$ cat src/rtl/time_surface_scan_reader.sv
// time_surface_scan_reader: read-side scan initiator for the time-surface memory.
// Sweeps all GRID_SIZE*GRID_SIZE cells in ascending address order. Reads go to a
// fixed-latency memory, and the returned values leave on a valid/ready stream
// tagged with (x, y). Reads are only issued when a FIFO slot is guaranteed, so no
// in-flight read is ever dropped.
// Optional build macro: SCAN_STATS_EN builds the stat_sum / stat_nonzero
// accumulators. Without it those ports are tied to zero.
module time_surface_scan_reader #(
  parameter int GRID_SIZE    = 16,
  parameter int ADDR_BITS    = 8,
  parameter int VALUE_BITS   = 8,
  parameter int READ_LATENCY = 2,
  parameter int FIFO_DEPTH   = 4
) (
  input  logic                            clk,
  input  logic                            rst_n,
  input  logic                            scan_start,
  output logic                            scan_busy,
  output logic                            scan_done,
  output logic                            mem_read_enable,
  output logic [ADDR_BITS-1:0]            mem_read_addr,
  input  logic [VALUE_BITS-1:0]           mem_read_value,
  output logic                            out_valid,
  input  logic                            out_ready,
  output logic [VALUE_BITS-1:0]           out_value,
  output logic [$clog2(GRID_SIZE)-1:0]    out_x,
  output logic [$clog2(GRID_SIZE)-1:0]    out_y,
  output logic                            out_last,
  output logic [VALUE_BITS+ADDR_BITS-1:0] stat_sum,
  output logic [ADDR_BITS:0]              stat_nonzero
);

  localparam int XB = $clog2(GRID_SIZE);
  localparam int PW = (FIFO_DEPTH > 1) ? $clog2(FIFO_DEPTH) : 1;
  localparam int CW = $clog2(FIFO_DEPTH + READ_LATENCY + 1) + 1;
  localparam logic [ADDR_BITS-1:0] LAST_ADDR = ADDR_BITS'(GRID_SIZE * GRID_SIZE - 1);

  typedef enum logic [1:0] {ST_IDLE, ST_SCAN, ST_DRAIN, ST_DONE} state_t;

  state_t                 state_q, state_d;
  logic [ADDR_BITS-1:0]   cnt_q;
  logic [ADDR_BITS-1:0]   addr_hold_q;
  logic                   last_seen_q;
  logic [READ_LATENCY-1:0] tag_vld_q;
  logic [ADDR_BITS-1:0]   tag_addr_q [READ_LATENCY];
  logic [VALUE_BITS-1:0]  fifo_val_q [FIFO_DEPTH];
  logic [ADDR_BITS-1:0]   fifo_addr_q [FIFO_DEPTH];
  logic [PW-1:0]          wr_ptr_q, rd_ptr_q;
  logic [CW-1:0]          occ_q, occ_d;
  logic [CW-1:0]          inflight;
  logic [ADDR_BITS-1:0]   head_addr;
  logic                   start_acc, issue, push, pop, last_pop;

  // Count reads still travelling through the memory latency pipeline.
  always_comb begin
    inflight = '0;
    for (int i = 0; i < READ_LATENCY; i++) begin
      inflight = inflight + CW'(tag_vld_q[i]);
    end
  end

  // Credit check counts the FIFO slots already promised; a pop this cycle gives no credit.
  assign start_acc = (state_q == ST_IDLE) && scan_start;
  assign issue     = (state_q == ST_SCAN) && ((inflight + occ_q) < CW'(FIFO_DEPTH));
  assign push      = tag_vld_q[READ_LATENCY-1];
  assign out_valid = (occ_q != '0);
  assign pop       = out_valid && out_ready;
  assign occ_d     = occ_q + CW'(push) - CW'(pop);

  assign head_addr = out_valid ? fifo_addr_q[rd_ptr_q] : '0;
  assign out_value = out_valid ? fifo_val_q[rd_ptr_q] : '0;
  assign out_x     = head_addr[XB-1:0];
  assign out_y     = head_addr[ADDR_BITS-1:XB];
  assign out_last  = out_valid && (head_addr == LAST_ADDR);
  assign last_pop  = pop && out_last;

  assign mem_read_addr   = issue ? cnt_q : addr_hold_q;
  assign mem_read_enable = (state_q == ST_SCAN) || (state_q == ST_DRAIN);
  assign scan_busy       = (state_q != ST_IDLE);
  assign scan_done       = (state_q == ST_DONE);

  // Next-state logic of the sweep controller.
  always_comb begin
    state_d = state_q;
    case (state_q)
      ST_IDLE:  if (scan_start) state_d = ST_SCAN;
      ST_SCAN:  if (issue && (cnt_q == LAST_ADDR)) state_d = ST_DRAIN;
      ST_DRAIN: if ((inflight == '0) && (occ_d == '0) && (last_seen_q || last_pop))
                  state_d = ST_DONE;
      ST_DONE:  state_d = ST_IDLE;
      default:  state_d = ST_IDLE;
    endcase
  end

  // State register, address counter, held address and last-handshake flag.
  always_ff @(posedge clk or negedge rst_n) begin
    if (!rst_n) begin
      state_q     <= ST_IDLE;
      cnt_q       <= '0;
      addr_hold_q <= '0;
      last_seen_q <= 1'b0;
    end else begin
      state_q <= state_d;
      if (start_acc) begin
        cnt_q       <= '0;
        last_seen_q <= 1'b0;
      end else begin
        if (issue) begin
          cnt_q       <= cnt_q + 1'b1;
          addr_hold_q <= cnt_q;
        end
        if (last_pop) last_seen_q <= 1'b1;
      end
    end
  end

  // Tag pipeline mirrors the memory latency so each returned value gets its address.
  for (genvar gi = 0; gi < READ_LATENCY; gi++) begin : g_tag
    // One tag stage: stage 0 takes the issued read, later stages shift.
    always_ff @(posedge clk or negedge rst_n) begin
      if (!rst_n) begin
        tag_vld_q[gi]  <= 1'b0;
        tag_addr_q[gi] <= '0;
      end else if (gi == 0) begin
        tag_vld_q[gi]  <= issue;
        tag_addr_q[gi] <= cnt_q;
      end else begin
        tag_vld_q[gi]  <= tag_vld_q[(gi > 0) ? gi - 1 : 0];
        tag_addr_q[gi] <= tag_addr_q[(gi > 0) ? gi - 1 : 0];
      end
    end
  end

  // FIFO pointers and occupancy.
  always_ff @(posedge clk or negedge rst_n) begin
    if (!rst_n) begin
      wr_ptr_q <= '0;
      rd_ptr_q <= '0;
      occ_q    <= '0;
    end else begin
      occ_q <= occ_d;
      if (push) wr_ptr_q <= (wr_ptr_q == PW'(FIFO_DEPTH - 1)) ? '0 : wr_ptr_q + 1'b1;
      if (pop)  rd_ptr_q <= (rd_ptr_q == PW'(FIFO_DEPTH - 1)) ? '0 : rd_ptr_q + 1'b1;
    end
  end

  // FIFO storage; contents need no reset because outputs are gated by out_valid.
  always_ff @(posedge clk) begin
    if (push) begin
      fifo_val_q[wr_ptr_q]  <= mem_read_value;
      fifo_addr_q[wr_ptr_q] <= tag_addr_q[READ_LATENCY-1];
    end
  end

`ifdef SCAN_STATS_EN
  localparam int SW = VALUE_BITS + ADDR_BITS;
  logic [SW-1:0]        sum_q;
  logic [ADDR_BITS:0]   nz_q;

  // Accumulate emitted values; cleared by an accepted start, held otherwise.
  always_ff @(posedge clk or negedge rst_n) begin
    if (!rst_n) begin
      sum_q <= '0;
      nz_q  <= '0;
    end else if (start_acc) begin
      sum_q <= '0;
      nz_q  <= '0;
    end else if (pop) begin
      sum_q <= sum_q + SW'(out_value);
      nz_q  <= nz_q + (ADDR_BITS + 1)'(out_value != '0);
    end
  end

  assign stat_sum     = sum_q;
  assign stat_nonzero = nz_q;
`else
  assign stat_sum     = '0;
  assign stat_nonzero = '0;
`endif

endmodule

$ cat config.mk
export PLATFORM = asap7
export DESIGN_NAME = time_surface_scan_reader
export DESIGN_NICKNAME = d
export VERILOG_FILES = /design/src/rtl/time_surface_scan_reader.sv
export SDC_FILE = /design/constraint.sdc
export NUM_CORES = 1
export LEC_CHECK = 0
export BUFFER_PORTS_ARGS = -buffer_cell BUFx2_ASAP7_75t_R
export CAP_MARGIN = 15
export CORE_MARGIN = 1
export CORE_UTILIZATION = 35
export CORNER = WC
export DETAILED_ROUTE_END_ITERATION = 7
export SLEW_MARGIN = 20
export SYNTH_ARGS = -nofsm -noshare
export SYNTH_HDL_FRONTEND = slang
export SYNTH_SLANG_ARGS = --single-unit
export TNS_END_PERCENT = 100
$ cat constraint.sdc
# times in ps, capacitances in fF
create_clock -name clk -period 840 [get_ports clk]
set_clock_uncertainty 5 [all_clocks]
set_input_delay 42 -clock clk [delete_from_list [all_inputs] [get_ports clk]]
set_output_delay 42 -clock clk [all_outputs]
set_load 0.5 [all_outputs]
$ cat asap7_excerpts/config.mk
# From asap7/config.mk (excerpt)
# The design's config.mk overrides what is set with ?=.
export DONT_USE_CELLS          = *x1p*_ASAP7* *xp*_ASAP7*
export DONT_USE_CELLS          += SDF* ICG*
export PLACE_DENSITY ?= 0.60
export MIN_ROUTING_LAYER       ?= M2
export MIN_CLK_ROUTING_LAYER   ?= M4
export MAX_ROUTING_LAYER       ?= M7
$ cat asap7_excerpts/tech.lef
# From asap7/lef/asap7_tech_1x_201209.lef (excerpt)
LAYER M1
  TYPE ROUTING ;
  DIRECTION VERTICAL ;
  PITCH 0.036 ;
  WIDTH 0.018 ;
END M1
LAYER M2
  TYPE ROUTING ;
  DIRECTION HORIZONTAL ;
  WIDTH 0.018 ;
  PITCH 0.045 0.036 ;
END M2
LAYER M3
  TYPE ROUTING ;
  DIRECTION VERTICAL ;
  PITCH 0.036 ;
  WIDTH 0.018 ;
END M3
LAYER M4
  TYPE ROUTING ;
  DIRECTION HORIZONTAL ;
  PITCH 0.048 ;
  WIDTH 0.024 ;
END M4
LAYER M5
  TYPE ROUTING ;
  DIRECTION VERTICAL ;
  PITCH 0.048 ;
  WIDTH 0.024 ;
END M5
LAYER M6
  TYPE ROUTING ;
  DIRECTION HORIZONTAL ;
  PITCH 0.064 ;
  WIDTH 0.032 ;
END M6
LAYER M7
  TYPE ROUTING ;
  DIRECTION VERTICAL ;
  PITCH 0.064 ;
  WIDTH 0.032 ;
  TYPE ROUTING ;
  DIRECTION VERTICAL ;
END M7
# From asap7/lef/asap7sc7p5t_28_R_1x_220121a.lef (excerpt)
SITE asap7sc7p5t
  CLASS CORE ;
  SIZE 0.054 BY 0.270 ;
END asap7sc7p5t
$ cat asap7_excerpts/setRC.tcl
# From asap7/setRC.tcl (excerpt)
# Resistance in kohm and capacitance in fF, per um of wire. Final timing uses extracted values instead.
set_layer_rc -layer M2 -resistance 4.62311E-02 -capacitance 1.84542E-01
set_layer_rc -layer M3 -resistance 3.63251E-02 -capacitance 1.53955E-01
set_layer_rc -layer M4 -resistance 2.03083E-02 -capacitance 1.89434E-01
set_layer_rc -layer M5 -resistance 1.93005E-02 -capacitance 1.71593E-01
set_layer_rc -layer M6 -resistance 1.18619E-02 -capacitance 1.76146E-01
set_layer_rc -layer M7 -resistance 1.25311E-02 -capacitance 1.47030E-01
set_wire_rc -signal -resistance 3.23151E-02 -capacitance 1.73323E-01
set_wire_rc -clock -resistance 5.13971E-02 -capacitance 1.44549E-01
$ cat asap7_excerpts/cells.lib
/* Excerpt of the cell library that the flow read, with its values unchanged. It holds, for a
   selection of cell families, the type with the most total area after synthesis (run 1). Some cells
   of the worst setup path after layout (run 1) are included. Delay tables are given for some arcs
   of that path, cut to the rows and columns near its slews and loads. Where several tables fit an
   arc's edges, the slowest sets its delay; tables that set no delay on this path are left out.
   Units and nominal conditions, the same in each file, are given once. Everything else is left out.
   */
/* asap7/lib/NLDM/asap7sc7p5t_INVBUF_RVT_SS_nldm_220122.lib.gz */
library (asap7sc7p5t_INVBUF_RVT_SS_nldm_211120) {
  delay_model : table_lookup;
  capacitive_load_unit (1,ff);
  leakage_power_unit : "1pW";
  time_unit : "1ps";
  voltage_unit : "1V";
  input_threshold_pct_fall : 50;
  input_threshold_pct_rise : 50;
  nom_temperature : 100;
  nom_voltage : 0.63;
  output_threshold_pct_fall : 50;
  output_threshold_pct_rise : 50;
  slew_lower_threshold_pct_fall : 10;
  slew_lower_threshold_pct_rise : 10;
  slew_upper_threshold_pct_fall : 90;
  slew_upper_threshold_pct_rise : 90;
  operating_conditions (PVT_0P63V_100C) {
    process : 1;
    temperature : 100;
    voltage : 0.63;
  }
  cell (BUFx2_ASAP7_75t_R) {
    area : 0.0729;
    leakage_power () {
      value : 1885.9;
    }
    pin (Y) {
      direction : output;
      function : "A";
    }
    pin (A) {
      direction : input;
      capacitance : 0.5065;
    }
  }
}
/* asap7/lib/NLDM/asap7sc7p5t_OA_RVT_SS_nldm_211120.lib.gz */
library (asap7sc7p5t_OA_RVT_SS_nldm_211120) {
  cell (OA21x2_ASAP7_75t_R) {
    area : 0.10206;
    leakage_power () {
      value : 2495.68;
    }
    pin (Y) {
      direction : output;
      function : "(A1 * B) + (A2 * B)";
    }
    pin (A1) {
      direction : input;
      capacitance : 0.513005;
    }
    pin (A2) {
      direction : input;
      capacitance : 0.542924;
    }
    pin (B) {
      direction : input;
      capacitance : 0.531608;
    }
  }
}
/* asap7/lib/NLDM/asap7sc7p5t_SEQ_RVT_SS_nldm_220123.lib */
library (asap7sc7p5t_SEQ_RVT_SS_nldm_220123) {
  lu_table_template (delay_template_7x7) {
    variable_1 : input_net_transition;
    variable_2 : total_output_net_capacitance;
  }
  cell (DFFASRHQNx1_ASAP7_75t_R) {
    area : 0.37908;
    pin (QN) {
      direction : output;
      function : "IQN";
      timing () {
        related_pin : "CLK";
        timing_sense : non_unate;
        timing_type : rising_edge;
        cell_fall (delay_template_7x7) {
          index_1 ("40, 80");
          index_2 ("2.88, 5.76, 11.52");
          values ( \
            "116.347, 136.878, 169.595", \
            "127.4, 147.952, 180.674" \
          );
        }
      }
    }
    pin (CLK) {
      direction : input;
      capacitance : 0.433982;
    }
    pin (D) {
      direction : input;
      capacitance : 0.527811;
    }
    pin (RESETN) {
      direction : input;
      capacitance : 0.704025;
    }
    pin (SETN) {
      direction : input;
      capacitance : 1.02641;
    }
    ff (IQN,IQNN) {
      clear : "!SETN";
      clocked_on : "CLK";
      next_state : "!D";
      preset : "!RESETN";
    }
  }
  cell (DFFHQNx1_ASAP7_75t_R) {
    area : 0.2916;
    leakage_power () {
      value : 3148.24;
    }
    pin (QN) {
      direction : output;
      function : "IQN";
    }
    pin (CLK) {
      direction : input;
      capacitance : 0.446638;
    }
    pin (D) {
      direction : input;
      capacitance : 0.524726;
    }
    ff (IQN,IQNN) {
      clocked_on : "CLK";
      next_state : "!D";
    }
  }
}
/* asap7/lib/NLDM/asap7sc7p5t_SIMPLE_RVT_SS_nldm_211120.lib.gz */
library (asap7sc7p5t_SIMPLE_RVT_SS_nldm_211120) {
  lu_table_template (delay_template_7x7_x1) {
    variable_1 : input_net_transition;
    variable_2 : total_output_net_capacitance;
  }
  cell (AND2x2_ASAP7_75t_R) {
    area : 0.08748;
    leakage_power () {
      value : 2258.46;
    }
    pin (Y) {
      direction : output;
      function : "(A * B)";
    }
    pin (A) {
      direction : input;
      capacitance : 0.447496;
    }
    pin (B) {
      direction : input;
      capacitance : 0.490388;
    }
  }
  cell (MAJx2_ASAP7_75t_R) {
    area : 0.13122;
    pin (Y) {
      direction : output;
      function : "(A * B) + (A * C) + (B * C)";
      timing () {
        related_pin : "A";
        timing_sense : positive_unate;
        timing_type : combinational;
        when : "(B * !C)";
        cell_fall (delay_template_7x7_x1) {
          index_1 ("80, 160");
          index_2 ("1.44, 2.88");
          values ( \
            "60.3541, 65.933", \
            "75.2081, 81.106" \
          );
        }
      }
    }
    pin (A) {
      direction : input;
      capacitance : 0.55588;
    }
    pin (B) {
      direction : input;
      capacitance : 1.04623;
    }
    pin (C) {
      direction : input;
      capacitance : 0.882621;
    }
  }
  cell (NAND2x1_ASAP7_75t_R) {
    area : 0.08748;
    leakage_power () {
      value : 1019.9;
    }
    pin (Y) {
      direction : output;
      function : "(!A) + (!B)";
      timing () {
        related_pin : "B";
        timing_sense : negative_unate;
        timing_type : combinational;
        cell_rise (delay_template_7x7_x1) {
          index_1 ("40, 80");
          index_2 ("1.44, 2.88");
          values ( \
            "29.3877, 39.2225", \
            "39.3122, 52.6255" \
          );
        }
      }
    }
    pin (A) {
      direction : input;
      capacitance : 0.924899;
    }
    pin (B) {
      direction : input;
      capacitance : 0.924444;
    }
  }
  cell (OR4x1_ASAP7_75t_R) {
    area : 0.10206;
    pin (Y) {
      direction : output;
      function : "(A) + (B) + (C) + (D)";
      timing () {
        related_pin : "C";
        timing_sense : positive_unate;
        timing_type : combinational;
        cell_fall (delay_template_7x7_x1) {
          index_1 ("10, 20, 40, 80");
          index_2 ("5.76, 11.52, 23.04");
          values ( \
            "89.9646, 119.531, 175.885", \
            "91.827, 121.428, 177.756", \
            "95.2756, 124.853, 181.19", \
            "101.969, 131.607, 187.915" \
          );
        }
      }
    }
    pin (A) {
      direction : input;
      capacitance : 0.553988;
    }
    pin (B) {
      direction : input;
      capacitance : 0.50988;
    }
    pin (C) {
      direction : input;
      capacitance : 0.505853;
    }
    pin (D) {
      direction : input;
      capacitance : 0.524946;
    }
  }
}
# Use of the excerpt's cells after synthesis (run 1)
[synth_cell_usage]
columns = ["cell_type", "n", "total_area_um2"]
rows = [
  ["DFFHQNx1", 64, 18.662],
  ["DFFASRHQNx1", 45, 17.059],
  ["NAND2x1", 59, 5.161],
  ["OA21x2", 49, 5.001],
  ["AND2x2", 42, 3.674],
  ["BUFx2", 50, 3.645],
  ["OR4x1", 5, 0.510],
  ["MAJx2", 1, 0.131],
  ["other types (27)", 222, 20.120],
  ["all cells", 537, 73.964],
]

# Cell delays on the worst setup path of the routed design (run 1)
# Loads are pin plus wire capacitance. Wire resistance can move a delay away from a plain table lookup.
[layout_launch]
kind = "register to output"
launch_clock_arrival_ps = 96.3
[layout_arcs]
columns = ["cell_type", "pins", "edge_in_out", "input_wire_delay_ps", "in_slew_ps", "fanout", "load_fF", "cell_delay_ps"]
rows = [
  ["DFFASRHQNx1", "CLK to QN", "rise to fall", 0.0, 43.9, 13, 10.83, 166.1],
  ["MAJx2", "A to Y", "fall to fall", 1.2, 140.8, 2, 1.93, 73.6],
  ["OA21x2", "A2 to Y", "fall to fall", 0.1, 25.7, 3, 1.79, 43.3],
  ["OR4x1", "C to Y", "fall to fall", 0.1, 21.7, 15, 11.59, 120.3],
  ["BUFx2", "A to Y", "fall to fall", 1.9, 136.0, 15, 12.36, 90.7],
  ["NAND2x1", "B to Y", "fall to rise", 2.7, 75.2, 2, 1.46, 38.3],
  ["OA21x2", "B to Y", "rise to rise", 0.2, 43.3, 1, 0.70, 37.9],
  ["BUFx2", "A to Y", "rise to rise", 0.1, 16.9, 1, 0.62, 25.7],
]
[layout_path_end]
arrival_time_ps = 698.5
required_ps = 793.0
setup_slack_ps = 94.5

==> results of run 1 <==
[worst paths after layout]
path / start / endpoint / slack [ps] / depth (start not counted)
min in group clk: out_ready / rd_ptr_q[1] / 12 / 3
setup / recovery: push / mem_read_addr[0] / 94 / 7
hold reg to reg: tag_addr_q[15] / tag_addr_q[7] / 55 / 1
max in group asynchronous: rst_n / wr_ptr_q[0] / 775 / 3
hold / removal: rst_n / addr_hold_q[5] / 2 / 3
setup reg to reg: occ_q[0] / state_q[0] / 168 / 11
[power breakdown]
part / switching [mW] / internal, mW / total (mW)
clock network: 0.0394 / 0.0231 / 0.0625
registers: 0.0417 / 0.222 / 0.264
logic: 0.147 / 0.180 / 0.327
[per-layer routing]
| metal | GRT usage, % | up-vias |
|---|---|---|
| M1 | - | 1827 |
| M4 | 2.18 | 40 |
| M3 | 12.4 | 229 |
| M6 | 0 | 0 |
| M2 | 14.1 | 2588 |
| M5 | 1.50 | 0 |
| M7 | 0 | - |
[sequential cells by signal (all words and copies together) (netlist names)]
name / count
addr_hold_q: 8
cnt_q: 8
fifo_addr_q: 32
fifo_val_q: 32
last_seen_q: 1
occ_q: 4
push: 1
rd_ptr_q: 2
state_q: 2
tag_addr_q: 16
tag_vld_q: 1
wr_ptr_q: 2
[final cells by class]
| type | instances | area (um2) | area share (%) |
|---|---|---|---|
| Clock buffer | 12 | 1.27 | 1.54 |
| Clock inverter | 4 | 0.365 | 0.442 |
| Inverter | 57 | 2.52 | 3.06 |
| Multi-Input combinational cell | 314 | 31.4 | 38.0 |
| Sequential cell | 109 | 35.7 | 43.3 |
| Tap cell | 106 | 3.09 | 3.75 |
| Tie cell | 70 | 3.06 | 3.71 |
| Timing Repair Buffer | 69 | 5.07 | 6.15 |
[metrics by stage]
step | instances | util [%] | cell area, um2 | hold slack (ps) | worst slack (ps)
6_report | 741 | 39.8 | 82.5 | 2.24 | 94.5
5_1_grt | 741 | 39.8 | 82.5 | 1.46 | 65.3
4_1_cts | 740 | 39.8 | 82.4 | 0.419 | 88.7
3_5_place_dp | 706 | 38.4 | 79.5 | 62.7 | 177
3_3_place_gp | 706 | 38.4 | 79.5 | 62.6 | 198
2_1_floorplan | 605 | - | 76.9 | 8.75 | 187
[cell families after synthesis]
group	after synthesis
and+or+nand+nor	158
AOI/OAI and AO/OA	142
buffers and inverters	112
DFF	109
xor gates and xnor gates	12
adders and majority gates	2
other	2
[worst max-delay path: stages, from the launching register on]
cell and delay [ps]:
DFFASRHQNx1 166, MAJx2 74, OA21x2 43, OR4x1 120, BUFx2 91, NAND2x1 38, OA21x2 38, BUFx2 26
[cells in the final DEF, fill, tap and decap left out, types with 2 or more instances in the layout]
master	synthesis	routed
OA211x2	30	30
OR4x1	5	5
DFFHQNx1	64	64
NAND2x1	59	59
XOR2x2	3	3
OA21x2	49	49
BUFx2	50	70
AOI21x1	19	19
OA22x2	2	2
OR2x2	7	7
TIELOx1	1	25
BUFx4	0	9
INVx1	56	56
NOR2x1	20	20
AND2x2	42	42
OR3x1	8	8
TIEHIx1	1	45
AO21x1	34	34
DFFASRHQNx1	45	45
OAI21x1	5	5
INVx3	1	3
AND3x1	12	12
XNOR2x2	8	8
==> impl_metrics.toml, run 1 <==
[outcome]
status = "completed"

[synthesis]
synth-xor-area-share_pct = 2.62
synth_area_leaders = "DFFHQNx1 (25%), DFFASRHQNx1 (23%), NAND2x1 (7.0%), OA21x2 (6.8%), AND2x2 (5.0%)"
async_reset_ff_share_pct = 41.3
syn_area_per_cell_um2 = 0.138
syn_area_um2 = 74.0
yosysMostFrequentCell = "DFFHQNx1"
yosys.area.top_type = "DFFHQNx1"
yosys.area_share.simple_pct = 19.1
synth_comb_area_leader = "compound AO/OA/AOI/OAI gates"
synth_seq_area_share_pct = 48.3
postSynthCellCount = 537
synthFlopType = "DFFHQNx1"
netlist_top_cells_count = "DFFHQNx1 (64), NAND2x1 (59), INVx1 (56)"
synth_top_area_share_pct = 25.2
ys_ff_latch = 109
synthAdderAreaFrac_pct = 0.453
synth_compound_area_share_pct = 20.3
synth_cell_types = 35
yosys_warnings = 1

[timing]
hold_viol = 0
max_slew.worst_pin.slew_ps = 180
finalMaxSlewViolations = 0
rsz0062_at_grt = "false"
slew_headroom_pct = 43.9
fmax_mhz = 1340
fin_tns_setup_ps = 0
setup_viol_count_final = 0
period_share_pct = 88.8
min_period_ps = 746

[routing]
drt-total-wl_mm = 1.37
wl_m3_um = 669
drtPass1Iterations = 3
route.top_layer_used = "M5"
drtAntennaViolNets = 0
m4_length_um = 108
via_per_inst = 6.32
drc = 0
avgRoutedWirePerCell_um = 1.85
vias = 4684
dr.first_iter.drc_count = 119
wl_m2_um = 559

[finish]
drive_gt1_share_pct = 36.4
nNetsFinal = 643
fill_cells = 1046
area_delta_synth_final_pct = 11.5
num_antenna_cells = 0

[pwr]
p_leak_nw = 823
p_per_area_mw_per_mm2 = 7930
ir_worst_vdd_mv = 1.74
power_uw = 654

[floorplanning]
dieArea_um2 = 273
core-area_um2 = 207
row_count = 53
pin_count = 66
dieWidth_um = 16.5
die_y_um = 16.5
initial_core_util_pct = 35.7

[clock_tree]
cts_tree = "done"
clkTransAtPathRegs_ps = 47
hold_buffers = 18
cts_resized = 0
ctsHtreeMaxLevel = 3
clk_latency_ps = 99
post-cts-setup-buffers = 0
cts-root-buf = "BUFx4"
clock_sinks = 109
numCtsBuffers = 9
cts_buffer_depth = 2

[worst_setup_path]
cp-end-kind = "output port"
start_kind = "flip-flop"
cp_max_fo = 15
crit_required_ps = 793
crit_type = "reg -> out"
cp_data_arrival_time_ps = 699

[flow_run]
max_cap_violations = 0

[global_routing]
grt_start_max_net_pins = 64
overflow = 0
grt_pass1_vias = 4453
grt_pass1_wl_mm = 2.20
grt_usage_pct = 6.17

[worst_hold_path]
hold_class = "in -> async"

[placed_design]
io_buffers = 40
dp_hpwl_um = 952
place.gp.congestion = 0.531
No activity file was read; power rests on OpenSTA's default activity.
==> inputs of run 2 (changes only) <==
CORE_UTILIZATION = 55   (was 35)
PLACE_DENSITY_LB_ADDON = 0.1   (was not set)
==> run 2 against run 1 <==
Clock power decreased by 6.4%. Cell count shrank 1.9%. Largest power group unchanged. Critical endpoint is now mem_read_addr[1]. Maximum frequency down 1.7%. Final area hardly changed.
==> impl_metrics.toml, run 2 (same netlist as run 1, synthesis figures left out) <==
[outcome]
status = "completed"

[clock_tree]
clock_sinks = 109
ctsHtreeMaxLevel = 3
cts_resized = 0
cts_tree = "done"
hold_buffers = 17
numCtsBuffers = 9
cts-root-buf = "BUFx4"
clk_latency_ps = 96
clkTransAtPathRegs_ps = 43
cts_buffer_depth = 2
post-cts-setup-buffers = 0

[floorplanning]
row_count = 42
pin_count = 66
die_y_um = 13.6
dieWidth_um = 13.6
initial_core_util_pct = 56.4
dieArea_um2 = 185
core-area_um2 = 131

[timing]
fmax_mhz = 1320
finalMaxSlewViolations = 0
layout_setup_ws_ps = 81.5
period_share_pct = 90.3
min_period_ps = 758
fin_tns_setup_ps = 0
slew_headroom_pct = 40.7
max_slew.worst_pin.slew_ps = 190
rsz0062_at_grt = "false"
setup_viol_count_final = 0
hold_viol = 0

[placed_design]
io_buffers = 40
dp_hpwl_um = 887
dpl_worst_slack_ps = 186
place.gp.congestion = 0.543

[routing]
drt-total-wl_mm = 1.29
via_per_inst = 6.52
drtAntennaViolNets = 0
vias = 4739
dr.first_iter.drc_count = 136
avgRoutedWirePerCell_um = 1.78
m4_length_um = 109
route.top_layer_used = "M5"
drtPass1Iterations = 3
wl_m3_um = 638
wl_m2_um = 492
drc = 0

[pwr]
ir_worst_vdd_mv = 2.64
p_per_area_mw_per_mm2 = 7950
p_leak_nw = 837

[finish]
num_antenna_cells = 0
biggestRegsByFlops = "fifo_addr_q (32), fifo_val_q (32), tag_addr_q (16)"
nNetsFinal = 651
area_delta_synth_final_pct = 11.5
layout_commonest_cell = "BUFx2"
post-route-util_pct = 63.0
drive_gt1_share_pct = 37.0
final_cell_mix = "BUFx2 (72), DFFHQNx1 (64), NAND2x1 (59), INVx1 (57), OA21x2 (49)"

[worst_setup_path]
cp-end-kind = "output port"
start_kind = "flip-flop"
crit_chain = "MAJx2 -> OA21x2 -> OR4x1 -> BUFx4f -> BUFx4f -> BUFx3 -> BUFx2 -> NAND2x1 -> OA21x2 -> BUFx2"
crit_required_ps = 793
cp_max_fo = 13
cp_data_arrival_time_ps = 712
slowest_delay_ps = 166
critPathSlowestCell = "DFFASRHQNx1"
crit_type = "reg -> out"

[global_routing]
overflow = 0
grt_start_max_net_pins = 44
grt_pass1_wl_mm = 2.08
grt_usage_pct = 8.93
grt_pass1_vias = 4478

[worst_hold_path]
hold_class = "in -> reg"

[flow_run]
max_cap_violations = 0
-- run 2: changes by cell type in the layout (fill, tap and decap cells not counted), sizes merged --
cell and delta:
BUF +10, INV -2
-- run 2: critical path: cells and delay by family, from the launching register on --
family	cells	cell delay [ps]
buf+inv	5	194
simple gates	2	99
compound gates	2	79
flops	1	166
fa+ha+maj	1	73
-- run 2: final timing paths --
| kind | endpoint | slack (ps) | start | cells after the start |
|---|---|---|---|---|
| worst max-delay path | mem_read_addr[1] | 82 | push | 10 |
| worst min-delay path | rd_ptr_q[1] | 14 | out_ready | 3 |
| worst max register to register | state_q[0] | 182 | occ_q[0] | 11 |
| worst min register to register | tag_addr_q[4] | 58 | tag_addr_q[12] | 1 |
| max in group asynchronous | cnt_q[4] | 735 | rst_n | 4 |
| min in group asynchronous | addr_hold_q[0] | 22 | rst_n | 4 |
-- run 2: final cells by class --
type	count	area [um2]
inverters	57	2.52
repair buffers	77	5.86
well taps	84	2.45
clock buffers	14	1.39
fillers	724	48.6
multi-input cells	314	31.4
flip-flops and latches	109	35.7
clock inverters	2	0.117
tie cells	70	3.06
-- run 2: layer usage --
layer	track usage (%)	up-vias
M5	3.42	0
M4	2.64	53
M2	19.7	2604
M3	18.0	240
M6	0	0
M7	0	-
M1	-	1842
-- run 2: metrics by stage --
| stage | cell area (um2) | power [mW] | instances | hold WS, ps |
|---|---|---|---|---|
| 2_1_floorplan | 76.9 | 0.541 | 605 | 8.75 |
| 3_3_place_gp | 78.8 | 0.590 | 684 | 59.2 |
| 3_5_place_dp | 79.5 | 0.602 | 690 | 61.7 |
| 4_1_cts | 82.2 | 0.659 | 723 | 0.125 |
| 5_1_grt | 82.5 | 0.682 | 727 | 8.52 |
| 6_report | 82.5 | 0.656 | 727 | 13.7 |
-- run 2: where the power goes --
group | internal, mW | leakage, nW | switching (mW)
clock network | 0.0222 | 23.3 | 0.0363
registers | 0.222 | 306 | 0.0423
logic | 0.186 | 507 | 0.146
total | 0.430 | 837 | 0.225
==> inputs of run 3 (changes only) <==
ABC_AREA = 1   (was not set)
clock period = 950 ps   (was 840 ps; I/O delays follow)
==> run 3 against run 2 <==
Global-route usage down 0.71 points. Count of clock-buffer cells in the layout down 4. Combinational power fell by 14%. First-iteration DRC count down 62%. Setup slack gained 220 ps. Cell count increased by 3.6%. Register-to-register slack improved by 200 ps. Utilization down 0.40 points. Synthesized cell count up 4.7%. Via count decreased by 1.8%.
==> impl_metrics.toml, run 3 <==
[outcome]
status = "completed"

[clock_tree]
cts_resized = 0
numCtsBuffers = 9
clk_latency_ps = 100
cts-root-buf = "BUFx4"
ctsHtreeMaxLevel = 3
clkTransAtPathRegs_ps = 49
cts_tree = "done"
cts_buffer_depth = 2
clock_sinks = 109

[timing]
min_period_ps = 647
whs_ps = 5.34
fin_tns_setup_ps = 0
slew_headroom_pct = 28.2
hold_viol = 0
rsz0062_at_grt = "false"
finalMaxSlewViolations = 0
period_share_pct = 68.1
fmax_mhz = 1550
setup_viol_count_final = 0
max_slew.worst_pin.slew_ps = 230

[worst_setup_path]
crit_type = "reg -> out"
cp_max_fo = 31
crit_required_ps = 898
cp-end-kind = "output port"
r2r_slack_ps = 385
start_kind = "flip-flop"
cp_data_arrival_time_ps = 595

[routing]
drtAntennaViolNets = 0
vias = 4655
m4_length_um = 83
via_per_inst = 6.18
wl_m3_um = 590
dr.first_iter.drc_count = 52
drc = 0
avgRoutedWirePerCell_um = 1.61
drtPass1Iterations = 4
wl_m2_um = 494
drt-total-wl_mm = 1.21

[finish]
biggestRegsByFlops = "fifo_addr_q (32), fifo_val_q (32), tag_addr_q (16)"
final_cell_mix = "AO21x1 (96), NOR2x1 (70), BUFx2 (69), DFFHQNx1 (64), INVx1 (53)"
num_antenna_cells = 0
drive_gt1_share_pct = 24.1
area_delta_synth_final_pct = 12.1
nNetsFinal = 675
layout_commonest_cell = "AO21x1"
post-route-util_pct = 62.6

[synthesis]
syn_area_per_cell_um2 = 0.135
async_reset_ff_share_pct = 41.3
ys_ff_latch = 109
synth_seq_area_share_pct = 47.3
yosys_warnings = 1
yosysMostFrequentCell = "AO21x1"
synth_top_area_share_pct = 24.7
synth_area_leaders = "DFFHQNx1 (25%), DFFASRHQNx1 (23%), AO21x1 (11%), NOR2x1 (8.1%), NAND2x1 (5.8%)"
synth_cell_types = 33
synthFlopType = "DFFHQNx1"
yosys.area.top_type = "DFFHQNx1"
postSynthCellCount = 562
syn_area_um2 = 75.6
netlist_top_cells_count = "AO21x1 (96), NOR2x1 (70), DFFHQNx1 (64)"

[pwr]
ir_worst_vdd_mv = 2.76
p_per_area_mw_per_mm2 = 6710
power_uw = 568
p_leak_nw = 822

[global_routing]
overflow = 0
grt_pass1_wl_mm = 2.04
use_m3_pct = 16.6
grt_start_max_net_pins = 39
m2_usage_pct = 18.7
grt_usage_pct = 8.21
grt_pass1_vias = 4563
grtUsagem4_pct = 2.02
top_usage_layer = "M2"

[floorplanning]
initial_core_util_pct = 55.8
dieWidth_um = 13.7
pin_count = 66
dieArea_um2 = 188
core-area_um2 = 135
row_count = 43
die_y_um = 13.7

[placed_design]
dp_hpwl_um = 855
io_buffers = 40
place.gp.congestion = 0.527

[worst_hold_path]
hold_class = "in -> reg"

[flow_run]
max_cap_violations = 0
==> run 3: cell count changes in the layout (fill, tap and decap cells not counted), sizes merged, moves of 4 or more <==
cell   change
AO21      +61
NOR2      +50
OA211     -30
AND2      -22
OA21      -20
OAI21     +12
XNOR2      -8
NAND2      -7
BUF        -6
OR2        -6
OR4        -5
XOR2       +4
==> run 3: worst max-delay path, cell delays in order, from the launching register on <==
cell	delay, ps
DFFASRHQNx1	149
INVx5	38
AO21x1	33
AND3x2	45
OA21x2	43
AND2x4	71
NOR2x1	40
AO21x1	38
BUFx2	29
==> run 3: metal layers <==
metal | up-vias | part of all wire [%]
M5 | 0 | 3.4
M2 | 2495 | 41
M6 | 0 | 0
M3 | 214 | 49
M7 | - | 0
M4 | 52 | 6.9
M1 | 1894 | -
==> run 3: cell type report <==
class,instances,area (um2)
Clock inverter,6,1.06
Fill cell,743,50.7
Inverter,58,2.65
Clock buffer,10,1.04
Multi-Input combinational cell,339,32.8
Sequential cell,109,35.7
Tap cell,86,2.51
Tie cell,70,3.06
Timing Repair Buffer,75,5.90
==> run 3: metrics by stage <==
stage,std cells,worst slack (ps),cell area (um2)
6_report,753,303,84.7
5_1_grt,753,283,84.7
4_1_cts,741,254,83.4
3_5_place_dp,708,373,80.1
3_3_place_gp,708,387,80.1
2_1_floorplan,630,419,78.6
==> run 3: kinds of logic after synthesis <==
kind of cell	synth area share, %
AND/OR/NAND/NOR	19.9
AO/OA/AOI/OAI	21.4
adder cells (fa/ha/maj)	0.270
flip-flops	47.3
buffers and inverters	9.30
other	0.116
XOR/XNOR	1.72
==> run 3: power by group <==
part,internal [mW],switching (mW)
registers,0.189,0.0354
clock network,0.0187,0.0374
logic,0.147,0.140
total,0.355,0.213
==> run 3: path summary, 6_finish.rpt <==
check | startpoint | endpoint | cells after the start
worst max-delay path | push | mem_read_addr[3] | 8
worst min-delay path | mem_read_value[6] | fifo_val_q[3][6] | 3
worst max register to register | occ_q[2] | state_q[0] | 10
worst min register to register | tag_addr_q[8] | tag_addr_q[0] | 1
max in group asynchronous | rst_n | wr_ptr_q[0] | 4
min in group asynchronous | rst_n | addr_hold_q[0] | 4
==> run 3: what timing repair did <==
action                                 in CTS  in global routing
hold buffers                               17                  6
endpoints found under the hold margin      43                 11
setup buffers                               0                  0
